File: config.mk
export PLATFORM = ihp-sg13g2
export DESIGN_NAME = id_ex_skid_stage
export DESIGN_NICKNAME = d
export VERILOG_FILES = /design/src/rtl/id_ex_skid_stage.sv
export SDC_FILE = /design/constraint.sdc
export NUM_CORES = 1
export LEC_CHECK = 0
export ABC_AREA = 1
export ABC_CLOCK_PERIOD_IN_PS = 3400
export BUFFER_PORTS_ARGS = -buffer_cell sg13g2_buf_2
export CORE_UTILIZATION = 55
export DETAILED_ROUTE_END_ITERATION = 6
export GPL_ROUTABILITY_DRIVEN = 0
export PLACE_DENSITY_LB_ADDON = 0.08
export RECOVER_POWER = 50
export SLEW_MARGIN = 25
export SYNTH_ARGS = -nofsm -noshare
export SYNTH_HDL_FRONTEND = slang
export SYNTH_SLANG_ARGS = --single-unit
export TNS_END_PERCENT = 30
File: constraint.sdc
create_clock -name clk -period 3.4 [get_ports clk]
set_input_delay 0.34 -clock clk [delete_from_list [all_inputs] [get_ports clk]]
set_output_delay 0.34 -clock clk [all_outputs]
set_load 0.005 [all_outputs]
File: src/rtl/id_ex_skid_stage.sv
// ---------------------------------------------------------------------------
// id_ex_skid_stage
// ID/EX pipeline boundary. Holds up to two decoded instructions (main + skid)
// behind valid/ready handshakes on both sides, so the upstream ready never
// depends combinationally on the downstream ready. Operands that the
// writeback in flight this cycle makes stale are patched with the writeback
// data, both when they are captured and while they sit in the buffer.
// ---------------------------------------------------------------------------
module id_ex_skid_stage #(
    parameter int XLEN   = 32,
    parameter int CTRL_W = 12,
    parameter int RA_W   = 5
) (
    input  logic              clk,
    input  logic              reset_n,
    input  logic              flush,

    input  logic              in_valid,
    output logic              in_ready,
    input  logic [XLEN-1:0]   in_pc,
    input  logic [RA_W-1:0]   in_rs1,
    input  logic [RA_W-1:0]   in_rs2,
    input  logic [RA_W-1:0]   in_rd,
    input  logic [XLEN-1:0]   in_rs1_data,
    input  logic [XLEN-1:0]   in_rs2_data,
    input  logic [XLEN-1:0]   in_imm,
    input  logic [CTRL_W-1:0] in_ctrl,

    input  logic              wb_we,
    input  logic [RA_W-1:0]   wb_rd,
    input  logic [XLEN-1:0]   wb_data,

    output logic              out_valid,
    input  logic              out_ready,
    output logic [XLEN-1:0]   out_pc,
    output logic [RA_W-1:0]   out_rs1,
    output logic [RA_W-1:0]   out_rs2,
    output logic [RA_W-1:0]   out_rd,
    output logic [XLEN-1:0]   out_rs1_data,
    output logic [XLEN-1:0]   out_rs2_data,
    output logic [XLEN-1:0]   out_imm,
    output logic [CTRL_W-1:0] out_ctrl
);

    // One buffered instruction; fields are copied bit-exact.
    typedef struct packed {
        logic [XLEN-1:0]   pc;
        logic [RA_W-1:0]   rs1;
        logic [RA_W-1:0]   rs2;
        logic [RA_W-1:0]   rd;
        logic [XLEN-1:0]   rs1_data;
        logic [XLEN-1:0]   rs2_data;
        logic [XLEN-1:0]   imm;
        logic [CTRL_W-1:0] ctrl;
    } entry_t;

    localparam int ENTRY_W = $bits(entry_t);

    // State encoding is {main_v, skid_v}; the skid is only ever occupied
    // behind a valid main entry, so 2'b01 is unreachable.
    typedef enum logic [1:0] {
        ST_EMPTY = 2'b00,
        ST_ONE   = 2'b10,
        ST_FULL  = 2'b11
    } state_e;

    state_e state_q;
    state_e state_d;
    entry_t main_q;
    entry_t main_d;
    entry_t skid_q;
    entry_t skid_d;
    logic   in_ready_q;
    logic   in_ready_d;

    logic   in_fire_s;
    logic   out_fire_s;
    entry_t in_raw_s;
    entry_t in_byp_s;
    entry_t main_byp_s;
    entry_t skid_byp_s;

    // A writeback to a non-zero register that matches the source index
    // supersedes whatever the register file supplied for that operand.
    function automatic logic wb_hit(
        input logic            we,
        input logic [RA_W-1:0] wrd,
        input logic [RA_W-1:0] rs
    );
        return we && (wrd != {RA_W{1'b0}}) && (wrd == rs);
    endfunction

    // Replace each operand of an entry that the current writeback targets.
    function automatic entry_t apply_wb(
        input entry_t          e,
        input logic            we,
        input logic [RA_W-1:0] wrd,
        input logic [XLEN-1:0] wdata
    );
        entry_t r;
        r = e;
        if (wb_hit(we, wrd, e.rs1)) begin
            r.rs1_data = wdata;
        end else begin
            r.rs1_data = e.rs1_data;
        end
        if (wb_hit(we, wrd, e.rs2)) begin
            r.rs2_data = wdata;
        end else begin
            r.rs2_data = e.rs2_data;
        end
        return r;
    endfunction

    assign in_fire_s  = in_valid & in_ready_q;
    assign out_fire_s = (state_q != ST_EMPTY) & out_ready;

    assign in_raw_s = '{
        pc:       in_pc,
        rs1:      in_rs1,
        rs2:      in_rs2,
        rd:       in_rd,
        rs1_data: in_rs1_data,
        rs2_data: in_rs2_data,
        imm:      in_imm,
        ctrl:     in_ctrl
    };

    assign in_byp_s   = apply_wb(in_raw_s, wb_we, wb_rd, wb_data);
    assign main_byp_s = apply_wb(main_q,   wb_we, wb_rd, wb_data);
    assign skid_byp_s = apply_wb(skid_q,   wb_we, wb_rd, wb_data);

    // Next state, buffer contents and upstream ready; flush overrides all.
    always_comb begin
        state_d = state_q;
        main_d  = main_q;
        skid_d  = skid_q;
        if (flush) begin
            state_d = ST_EMPTY;
        end else begin
            case (state_q)
                ST_EMPTY: begin
                    if (in_fire_s) begin
                        main_d  = in_byp_s;
                        state_d = ST_ONE;
                    end else begin
                        state_d = ST_EMPTY;
                    end
                end
                ST_ONE: begin
                    if (in_fire_s && out_fire_s) begin
                        main_d  = in_byp_s;
                        state_d = ST_ONE;
                    end else if (out_fire_s) begin
                        state_d = ST_EMPTY;
                    end else if (in_fire_s) begin
                        main_d  = main_byp_s;
                        skid_d  = in_byp_s;
                        state_d = ST_FULL;
                    end else begin
                        main_d  = main_byp_s;
                        state_d = ST_ONE;
                    end
                end
                ST_FULL: begin
                    // in_ready is low here, so no new entry can arrive.
                    if (out_fire_s) begin
                        main_d  = skid_byp_s;
                        state_d = ST_ONE;
                    end else begin
                        main_d  = main_byp_s;
                        skid_d  = skid_byp_s;
                        state_d = ST_FULL;
                    end
                end
                default: begin
                    state_d = ST_EMPTY;
                end
            endcase
        end
        in_ready_d = (state_d != ST_FULL);
    end

    // State, buffer and ready registers; reset empties the stage and zeroes data.
    always_ff @(posedge clk or negedge reset_n) begin
        if (!reset_n) begin
            state_q    <= ST_EMPTY;
            main_q     <= entry_t'({ENTRY_W{1'b0}});
            skid_q     <= entry_t'({ENTRY_W{1'b0}});
            in_ready_q <= 1'b0;
        end else begin
            state_q    <= state_d;
            main_q     <= main_d;
            skid_q     <= skid_d;
            in_ready_q <= in_ready_d;
        end
    end

    assign in_ready     = in_ready_q;
    assign out_valid    = (state_q != ST_EMPTY);
    assign out_pc       = main_q.pc;
    assign out_rs1      = main_q.rs1;
    assign out_rs2      = main_q.rs2;
    assign out_rd       = main_q.rd;
    assign out_rs1_data = main_q.rs1_data;
    assign out_rs2_data = main_q.rs2_data;
    assign out_imm      = main_q.imm;
    assign out_ctrl     = main_q.ctrl;

endmodule

==> results of run 1 <==
## cell usage in the layout, fill, tap and decap left out, types with 71 or more instances in the layout
master,n
inv_1,281
nand2_2,325
buf_1,487
dfrbpq_1,313
buf_2,199
a22oi_1,91
o21ai_1,184
nand3_1,546
nand2_1,519
nor2b_2,71
## layout make-up
cell class / instances / area share
multi-input cells: 1871 / 0.4178
flip-flops and latches: 313 / 0.3671
repair buffers: 686 / 0.1278
clock buffers: 50 / 0.04961
inverters: 285 / 0.03753
clock inverters: 1 / 0.0001303
## worst min path at each step
stage	slack, ns	endpoint
2_1_floorplan	0.27	skid_q[100]
3_3_place_gp	0.28	out_imm[12]
3_5_place_dp	0.28	out_imm[12]
4_1_cts	0.16	skid_byp_s[32]
5_1_grt	0.16	skid_byp_s[32]
6_report	0.19	skid_byp_s[35]
## worst max-delay path, cell delays in order, from the launching register on
cell and delay (ns):
dfrbpq_1 0.25, inv_4 0.05, nor2_1 0.13, inv_2 0.06, nor3_1 0.49, buf_1 0.25, buf_1 0.15, buf_1 0.17
buf_1 0.17, nand3_1 0.09, o21ai_1 0.06
## flip-flops by register name, indices dropped and copies added (netlist names)
| name | cells |
|---|---|
| skid_byp_s | 91 |
| skid_q | 64 |
| out_imm | 32 |
| out_pc | 32 |
| out_rs1_data | 32 |
| out_rs2_data | 32 |
| out_ctrl | 12 |
| out_rd | 5 |
| out_rs1 | 5 |
| out_rs2 | 5 |
| state_q | 2 |
| in_ready | 1 |
## cells by family after synthesis
logic type / count (synthesis) / synth area share
buf+inv: 498 / 0.1424
flops: 313 / 0.4011
xor+xnor: 30 / 0.01139
compound gates: 279 / 0.07087
simple gates: 1562 / 0.3742
## stage by stage
step	std cells	util
CTS	3206	0.6131
global route	3206	0.6088
global placement	3155	0.5828
detailed placement	3155	0.5828
finish	3206	0.6088
floorplan	2682	-
## report_power, final
group | total [W] | switching [W] | internal (W)
sequential | 0.00638 | 0.000336 | 0.00604
clock | 0.00303 | 0.00109 | 0.00194
combinational | 0.00190 | 0.00106 | 0.000845
## layer usage
metal | wire length, µm | global-route usage | vias to the layer above | share of wire
Metal1 | - | - | 9917 | -
Metal2 | 42860 | 0.2921 | 8976 | 0.48
Metal3 | 42170 | 0.2156 | 540 | 0.47
Metal4 | 4347 | 0.01015 | 7 | 0.049
Metal5 | 38 | 0 | - | 0.00042
==> metrics.yaml, run 1 <==
outcome: "finished clean"
start_util: 0.5573
antennaDiodeCount: 0
clkSinkCount: 313
drive_gt1_frac: 0.2308
drtPass1Iterations: 5
drv_cap: 0
max-slew-margin-rel: 0.7599
fin_ws_ns: 1.390
crit_fanout: 7
cts.repair.resized: 0
synth.avg_cell_area_um2: 14.25
cts_buffers: 49
clock_skew_ns: 0.01469
root_buffer: "buf_8"
worst_setup_path_end_kind: "register"
yosys-top-cells-count: "nand3_1 (546), nand2_1 (518), nand2_2 (326), dfrbpq_1 (313), inv_1 (280)"
rsz0062_at_grt: "no"
hold_viol: 0
ys.flop_type: "dfrbpq_1"
drcViolationCount: 0
power_w: 0.01132
slew_viol_final: 0
clock_latency_ns: 0.33
timing.rr.end: "skid_byp_s[31]"
place_ws_ns: 1.197
worstRegToRegCells: 10
wl_um: 89420
pin_count: 355
min_period_over_period: 0.5912
reg2reg_setup_slack_ns: 1.39
dpl_cell_area_mm2: 0.03998
grt_pass1_wl_um: 134700
area.sequential_mm2: 0.01533
ctsHoldBuffers: 0
grt_usage: 0.1275
postRouteAntennaNets: 0
synthMostInstantiatedCell: "nand3_1"
finish.instance_area_mm2: 0.04177
multi_input_area_mm2: 0.01745
ir_drop_uv: 16690
yosys_warnings: 1
die_area_mm2: 0.08919
required_ns: 3.59
synthCells: 2682
holdCritStartpoint: "in_imm[23]"
synth_seq_area_share: 0.4011
cts_tree: "done"
finalSetupViolCount: 0
worstReg2RegStart: "state_q[1]"
fin_hold_ws_ns: 0.1909
finalSetupTns_ns: 0
hold_path_depth: 3
nFillCells: 3872
route.vias.total: 19440
worstSetupPathType: "register to register"
via_per_inst: 6.064
drv_fanout: 0
syn_area_mm2: 0.03823
htree_levels: 3
core-area_mm2: 0.06861
grt_overflow: 0
cp_data_arrival_time_ns: 2.20
clock.fmax_mhz: 497.5
synth_top_area_share: 0.4011
synth.net_count: 2880
crit_end: "skid_byp_s[31]"
post_drt_wl_per_cell_um: 27.89
ys_ff_latch: 313
synth_cell_type_count: 23
dpl.hpwl_um: 72910
io_buffers: 354
synthTopCellsByArea: "dfrbpq_1 (40%), nand3_1 (13%), nand2_1 (9.8%)"
grt_pass1_vias: 19710
p_leak_nw: 1889
start_kind: "register"
syn2layout_area_growth_pct: 9.254
rows: 69
nWellTaps: 0
worstSetupStartpoint: "state_q[1]"
clk_path_buf_depth: 3
max_slew.worst_pin.slew_ns: 0.6021
synth_top_area_cell: "dfrbpq_1"
grt_max_degree: 9
nets: 3404
clkTransAtPathRegs_ns: 0.03
drt-initial-drc-count: 1161
holdCritPathClass: "input port to register"
die_x_um: 298.7
die_h_um: 298.7
power.density_mw_per_mm2: 270.9
period_minus_slack_ns: 2.010
postCtsSetupBuffers: 0
antenna_found_initial: 0
Note: power is estimated with default switching activity, not from simulation.
==> run 2: changes to the inputs <==
Settings changed: ABC_AREA 1 to 0, ABC_CLOCK_PERIOD_IN_PS 3400 to 2029.
Clock period 3.4 ns to 2.03 ns, I/O delays scaled along.
==> run 2 against run 1 <==
  * Worst setup slack got worse by 1.0 ns
  * Sequential cell count unchanged
  * Die area shrank 18%
  * Fmax up 21%
  * Worst hold slack got worse by 0.13 ns
  * Area after synthesis down 20%
==> metrics.yaml, run 2 <==
cts_buffers: 49  # unchanged
synth_comb_area_leader: "compound AO/OA/AOI/OAI gates"
nWellTaps: 0  # unchanged
cp_data_arrival_time_ns: 1.84  # -0.36 ns
ctsHoldBuffers: 0  # unchanged
syn_area_mm2: 0.03052  # -20%
ir_drop_uv: 10730  # -36%
nets: 2494  # -27%
clk_path_buf_depth: 3  # unchanged
critical_path.top_delay_family: "simple AND/OR/NAND/NOR gates"
postCtsSetupBuffers: 0  # unchanged
max_slew.worst_pin.slew_ns: 0.4676  # -0.1346 ns
yosys-top-cells-count: "dfrbpq_1 (313), a22oi_1 (259), inv_1 (197), mux2_1 (168), a21oi_1 (156)"
cts.repair.resized: 0  # unchanged
synth_cell_type_count: 34  # +48%
die_area_mm2: 0.07320  # -18%
max-slew-margin-rel: 0.8135  # +0.05366
p_leak_nw: 1388  # -26%
fin_hold_ws_ns: 0.06046  # -0.1304 ns
die_x_um: 270.6  # -9.4%
drcViolationCount: 0  # unchanged
slew_viol_final: 0  # unchanged
worst_path_max_delay_cell: "nor4_2"
clock_skew_ns: 0.006561  # -0.008127 ns
period_minus_slack_ns: 1.659  # -0.3515 ns
synth_seq_area_share: 0.5026  # +0.1015
synth_compound_area_frac: 0.1828  # +0.1119
ys_ff_latch: 313  # unchanged
finalSetupViolCount: 0  # unchanged
wl_um: 74130  # -17%
postLayoutCoreUtil: 0.6574  # +0.04858
clkSinkCount: 313  # unchanged
via_per_inst: 6.584  # +8.6%
drv_fanout: 0  # unchanged
cts_tree: "done"
hold_path_depth: 3  # unchanged
clock.fmax_mhz: 602.9  # +21%
synthCells: 1789  # -33%
grt_overflow: 0  # unchanged
clock_latency_ns: 0.31  # -0.02 ns
path_buf_inv: 1  # -5
min_period_over_period: 0.8171  # +0.2258
cp_cell_sequence: "xnor2_1 > nand3_1 > nor4_2 > buf_1 > mux2_1 > a21oi_1 > a22oi_1"
hold_viol: 0  # unchanged
drt-initial-drc-count: 970  # -16%
holdCritPathClass: "input port to register"
power.density_mw_per_mm2: 505.2  # +86%
ys.flop_type: "dfrbpq_1"
antenna_found_initial: 0  # unchanged
postRouteAntennaNets: 0  # unchanged
start_kind: "register"
most-common-layout-cells: "buf_1 (385), dfrbpq_1 (313), a22oi_1 (259)"
synth_top_area_share: 0.5026  # +0.1015
io_buffers: 354  # unchanged
synth.net_count: 1987  # -31%
post_drt_wl_per_cell_um: 32.29  # +16%
finalSetupTns_ns: 0  # unchanged
antennaDiodeCount: 0  # unchanged
synth_simple_gate_area_frac: 0.08850  # -0.2857
critical_path_depth: 7  # -3
drv_cap: 0  # unchanged
root_buffer: "buf_8"
nFillCells: 2724  # -30%
worst_setup_path_end_kind: "register"
grt_usage: 0.1293  # +0.001789
yosys_warnings: 1  # unchanged
syn2layout_area_growth_pct: 16.83
grt_max_degree: 9  # unchanged
drive_gt1_frac: 0.1429  # -0.08796
drtPass1Iterations: 5  # unchanged
die_h_um: 270.6  # -9.4%
grt_pass1_wl_um: 111800  # -17%
synthTopCellsByArea: "dfrbpq_1 (50%), mux2_1 (10%), a22oi_1 (9.2%)"
synthMuxAreaShare: 0.09992  # +0.09992
pin_count: 355  # unchanged
synth_top_area_cell: "dfrbpq_1"
clkTransAtPathRegs_ns: 0.03  # about the same
worstSetupPathType: "register to register"
crit_fanout: 8  # +1
htree_levels: 3  # unchanged
final_common_cell: "buf_1"
rsz0062_at_grt: "no"
synth.avg_cell_area_um2: 17.06  # +20%
grt_pass1_vias: 15610  # -21%
start_util: 0.5627  # +0.005440
worstRegToRegCells: 7  # -3
required_ns: 2.21  # -1.38 ns
dpl.hpwl_um: 58850  # -19%
rows: 61  # -12%
outcome: "finished clean"
core-area_mm2: 0.05423  # -21%
critPathMaxStageDelay_ns: 0.36  # -0.13 ns
route.vias.total: 15120  # -22%
largest_reg_flops: 91  # unchanged
synth_xor_xnor_area_share: 0.01427  # +0.002883
synthMostInstantiatedCell: "dfrbpq_1"
## run 2: changes by cell type after synthesis, moves of 32 or more
cell     change
inv_1       -83
nand2_2    -326
o21ai_1     -65
a22oi_1    +168
a21oi_1    +155
nor2_2      -61
buf_8       -34
nor2_1     +122
nand2_1    -452
buf_1       +88
nand3_1    -449
nor2b_2     -71
buf_2       -32
mux2_1     +168
## run 2: path summary, 6_finish.rpt
path	from	endpoint	slack, ns
setup / recovery	out_rs1[4]	out_rs1_data[29]	0.37
hold / removal	in_imm[25]	skid_byp_s[37]	0.06
setup reg to reg	out_rs1[4]	out_rs1_data[29]	0.37
hold reg to reg	skid_byp_s[10]	skid_byp_s[10]	0.30
max in group asynchronous	reset_n	out_rs2_data[20]	0.84
min in group asynchronous	reset_n	skid_byp_s[135]	0.43
## run 2: worst reg2reg max path, stage delays in order (launching register included)
cell and delay [ns]:
dfrbpq_1 0.21, xnor2_1 0.11, nand3_1 0.12, nor4_2 0.36, buf_1 0.35, mux2_1 0.23
a21oi_1 0.09, a22oi_1 0.07
## run 2: logic make-up (layout without fill, tap and decap cells)
group / after synthesis / count (layout)
multiplexers: 168 / 168
AO/OA/AOI/OAI: 553 / 553
AND/OR/NAND/NOR: 329 / 329
XOR/XNOR: 30 / 30
flip-flops: 313 / 313
buffers and inverters: 396 / 903
## run 2: per-stage QoR
| step | setup WS [ns] | total power (W) | std cells | instance area [µm²] |
|---|---|---|---|---|
| floorplan | 0.6283 | 0.01187 | 1789 | 30520 |
| global placement | -0.02206 | 0.01298 | 2245 | 33820 |
| detailed placement | -0.02136 | 0.01307 | 2245 | 33820 |
| CTS | 0.08010 | 0.01812 | 2296 | 35890 |
| global route | 0.2419 | 0.01864 | 2296 | 35650 |
| finish | 0.3713 | 0.01801 | 2296 | 35650 |
## run 2: area by class of cell
| type | count | area (µm²) | share of cell area |
|---|---|---|---|
| clock inverters | 1 | 5.443 | 0.0001527 |
| clock buffers | 50 | 2072 | 0.05812 |
| inverters | 198 | 1083 | 0.03038 |
| flip-flops and latches | 313 | 15330 | 0.4301 |
| multi-input cells | 1080 | 11770 | 0.3302 |
| repair buffers | 654 | 5387 | 0.1511 |
## run 2: power by group
part | internal [W] | switching, W | total (W)
clock | 0.00325 | 0.00181 | 0.00507
sequential | 0.00999 | 0.000569 | 0.0106
combinational | 0.00118 | 0.00121 | 0.00239
## run 2: routing by layer
metal | wire, µm | track usage
Metal5 | 7 | 0
Metal4 | 3115 | 0.004334
Metal3 | 33780 | 0.2108
Metal2 | 37230 | 0.3120
==> run 3: changes to the inputs <==
Settings changed: ABC_CLOCK_PERIOD_IN_PS 2029 to 1500, CORE_UTILIZATION 55 to 51.
Clock period 2.03 ns to 1.5 ns, I/O delays scaled along.
==> run 3 against run 2 <==
  * Total power rose by 36%
  * Core utilization fell by 2.0 points
  * Largest power group unchanged
  * Sequential cell count did not move
  * Worst setup slack got worse by 0.31 ns
  * Register-to-register slack got worse by 0.29 ns
  * First-iteration DRC count fell by 19%
  * Clock power rose by 35%
  * Non-clock buffer count rose by 111
==> metrics.yaml, run 3 (synthesis gave the netlist of run 2 again) <==
p_sw_frac: 0.1987  # -0.0006831
drv_cap: 0  # unchanged
via_per_inst: 6.366  # -3.3%
dpl_cell_area_mm2: 0.03473  # +2.7%
start_util: 0.5163  # -0.04640
drv_fanout: 0  # unchanged
outcome: "finished clean"
clock_skew_ns: 0.01453  # +0.007971 ns
route.vias.total: 15320  # +1.4%
die_h_um: 279.6  # +3.4%
drtPass1Iterations: 4  # -1
cp_data_arrival_time_ns: 1.62  # -0.22 ns
clock_latency_ns: 0.32  # about the same
drcViolationCount: 0  # unchanged
min_period_over_period: 0.9590
clk_path_buf_depth: 3  # unchanged
pin_count: 355  # unchanged
dpl.hpwl_um: 58990  # +0.24%
clock.fmax_mhz: 695.2
cp_cell_sequence: "dlygate4sd3_1 > buf_2 > xnor2_1 > nand3_1 > or4_2 > buf_8 > buf_4 > mux2_1 > a22oi_1 > a22oi_1"
grt_pass1_vias: 15990  # +2.4%
rows: 64  # +4.9%
holdCritPathClass: "input port to register"
placed_cells: 2286  # +1.8%
clkSinkCount: 313  # unchanged
max-slew-margin-rel: 0.8761  # +0.06262
grt_overflow: 0  # unchanged
finalSetupViolCount: 0  # unchanged
nFillCells: 2987  # +9.7%
hold_viol: 0  # unchanged
wl_um: 74990  # +1.2%
htree_levels: 3  # unchanged
io_buffers: 354  # unchanged
combPwrFrac: 0.138  # +0.006
grt_max_degree: 9  # unchanged
core-area_mm2: 0.05911  # +9.0%
die_area_mm2: 0.07818  # +6.8%
max_slew.worst_pin.slew_ns: 0.3105  # -0.1570 ns
clkPwrFrac: 0.279  # -0.002
nets: 2605  # +4.5%
power.density_mw_per_mm2: 651.0  # +29%
critPathMaxStageDelay_ns: 0.36  # about the same
worstSetupPathType: "input port to register"
largest_reg_flops: 91  # unchanged
required_ns: 1.68  # -0.53 ns
worst_path_max_delay_cell: "dlygate4sd3_1"
slew_viol_final: 0  # unchanged
final_common_cell: "buf_1"
finalSetupTns_ns: 0  # unchanged
drt-initial-drc-count: 788  # -19%
crit_top_cell: "a22oi_1"
grt_pass1_wl_um: 113700  # +1.7%
power_w: 0.02454  # +36%
cts_buffers: 49  # unchanged
seq_power_share: 0.583  # -0.003
finalNonFillerCells: 2407  # +4.8%
drive_gt1_frac: 0.1600  # +0.01709
grt_usage: 0.1223  # -0.006974
cts_tree: "done"
antenna_found_initial: 0  # unchanged
nWellTaps: 0  # unchanged
syn2layout_area_growth_pct: 23.51
worst_setup_path_end_kind: "register"
postLayoutCoreUtil: 0.6377  # -0.01970
netSwitchingPower_w: 0.004876  # +36%
start_kind: "input port"
clkTransAtPathRegs_ns: 0.03  # about the same
most-common-layout-cells: "buf_1 (385), dfrbpq_1 (305), a22oi_1 (259)"
postRouteAntennaNets: 0  # unchanged
root_buffer: "buf_8"
ir_drop_uv: 13930  # +30%
internal_power_w: 0.01966  # +36%
die_x_um: 279.6  # +3.4%
p_leak_nw: 1609  # +16%
antennaDiodeCount: 0  # unchanged
post_drt_wl_per_cell_um: 31.16  # -3.5%
period_minus_slack_ns: 1.438
finish.instance_area_mm2: 0.03769  # +5.7%
crit_fanout: 8  # unchanged
-- run 3: worst max-delay path, delay by kind of cell --
| kind | cells | cell delay [ns] |
|---|---|---|
| buf+inv | 4 | 0.69 |
| compound gates | 2 | 0.18 |
| xor+xnor | 1 | 0.09 |
| simple gates | 2 | 0.35 |
| mux | 1 | 0.17 |
-- run 3: cell type report --
type,count,area [µm²],area share
Multi-Input combinational cell,1080,11790,0.3129
Clock buffer,50,2072,0.05497
Timing Repair Buffer,765,7390,0.1961
Inverter,198,1083,0.02874
Sequential cell,313,15350,0.4072
Clock inverter,1,5.443,0.0001444
-- run 3: through the flow --
stage	worst slack [ns]	hold WS (ns)
floorplan	0.1513	0.2470
global placement	-0.09753	0.2879
detailed placement	-0.1209	0.2898
CTS	0.02542	0.0001481
global route	-0.01098	0.003639
finish	0.06157	0.02521
-- run 3: worst paths after layout --
kind	from	end	slack, ns	cells past startpoint
max	in_rs1[0]	out_rs1_data[11]	0.06	10
min	in_imm[25]	skid_byp_s[37]	0.03	3
max reg2reg	skid_byp_s[118]	out_rs1_data[11]	0.08	8
min reg2reg	skid_byp_s[24]	skid_byp_s[24]	0.29	2
max in group asynchronous	reset_n	skid_byp_s[29]	0.13	5
min in group asynchronous	reset_n	skid_byp_s[123]	0.11	1
-- run 3: layer usage --
metal,up-vias,share of wire,global-route usage,wire length [µm]
Metal5,-,0.000067,0,5
Metal2,7206,0.51,0.2901,37950
Metal4,2,0.034,0.003901,2523
Metal1,7733,-,-,-
Metal3,381,0.46,0.2035,34520
-- run 3: timing repair --
action / CTS / global route
hold buffers: 65 / 0
setup buffers: 0 / 6
endpoints found under the setup margin: 42 / 151
pin swaps: 0 / 11
endpoints found under the hold margin: 65 / 0
resized for setup: 2 / 28
-- run 3: power by group through the flow --
| stage | Combinational (W) | Sequential [W] | Clock (W) |
|---|---|---|---|
| floorplan | 0.00195 | 0.0141 | 0 |
| global placement | 0.00333 | 0.0143 | 0 |
| detailed placement | 0.00341 | 0.0144 | 0 |
| CTS | 0.00353 | 0.0143 | 0.00689 |
| global route | 0.00376 | 0.0144 | 0.00716 |
| finish | 0.00338 | 0.0143 | 0.00685 |
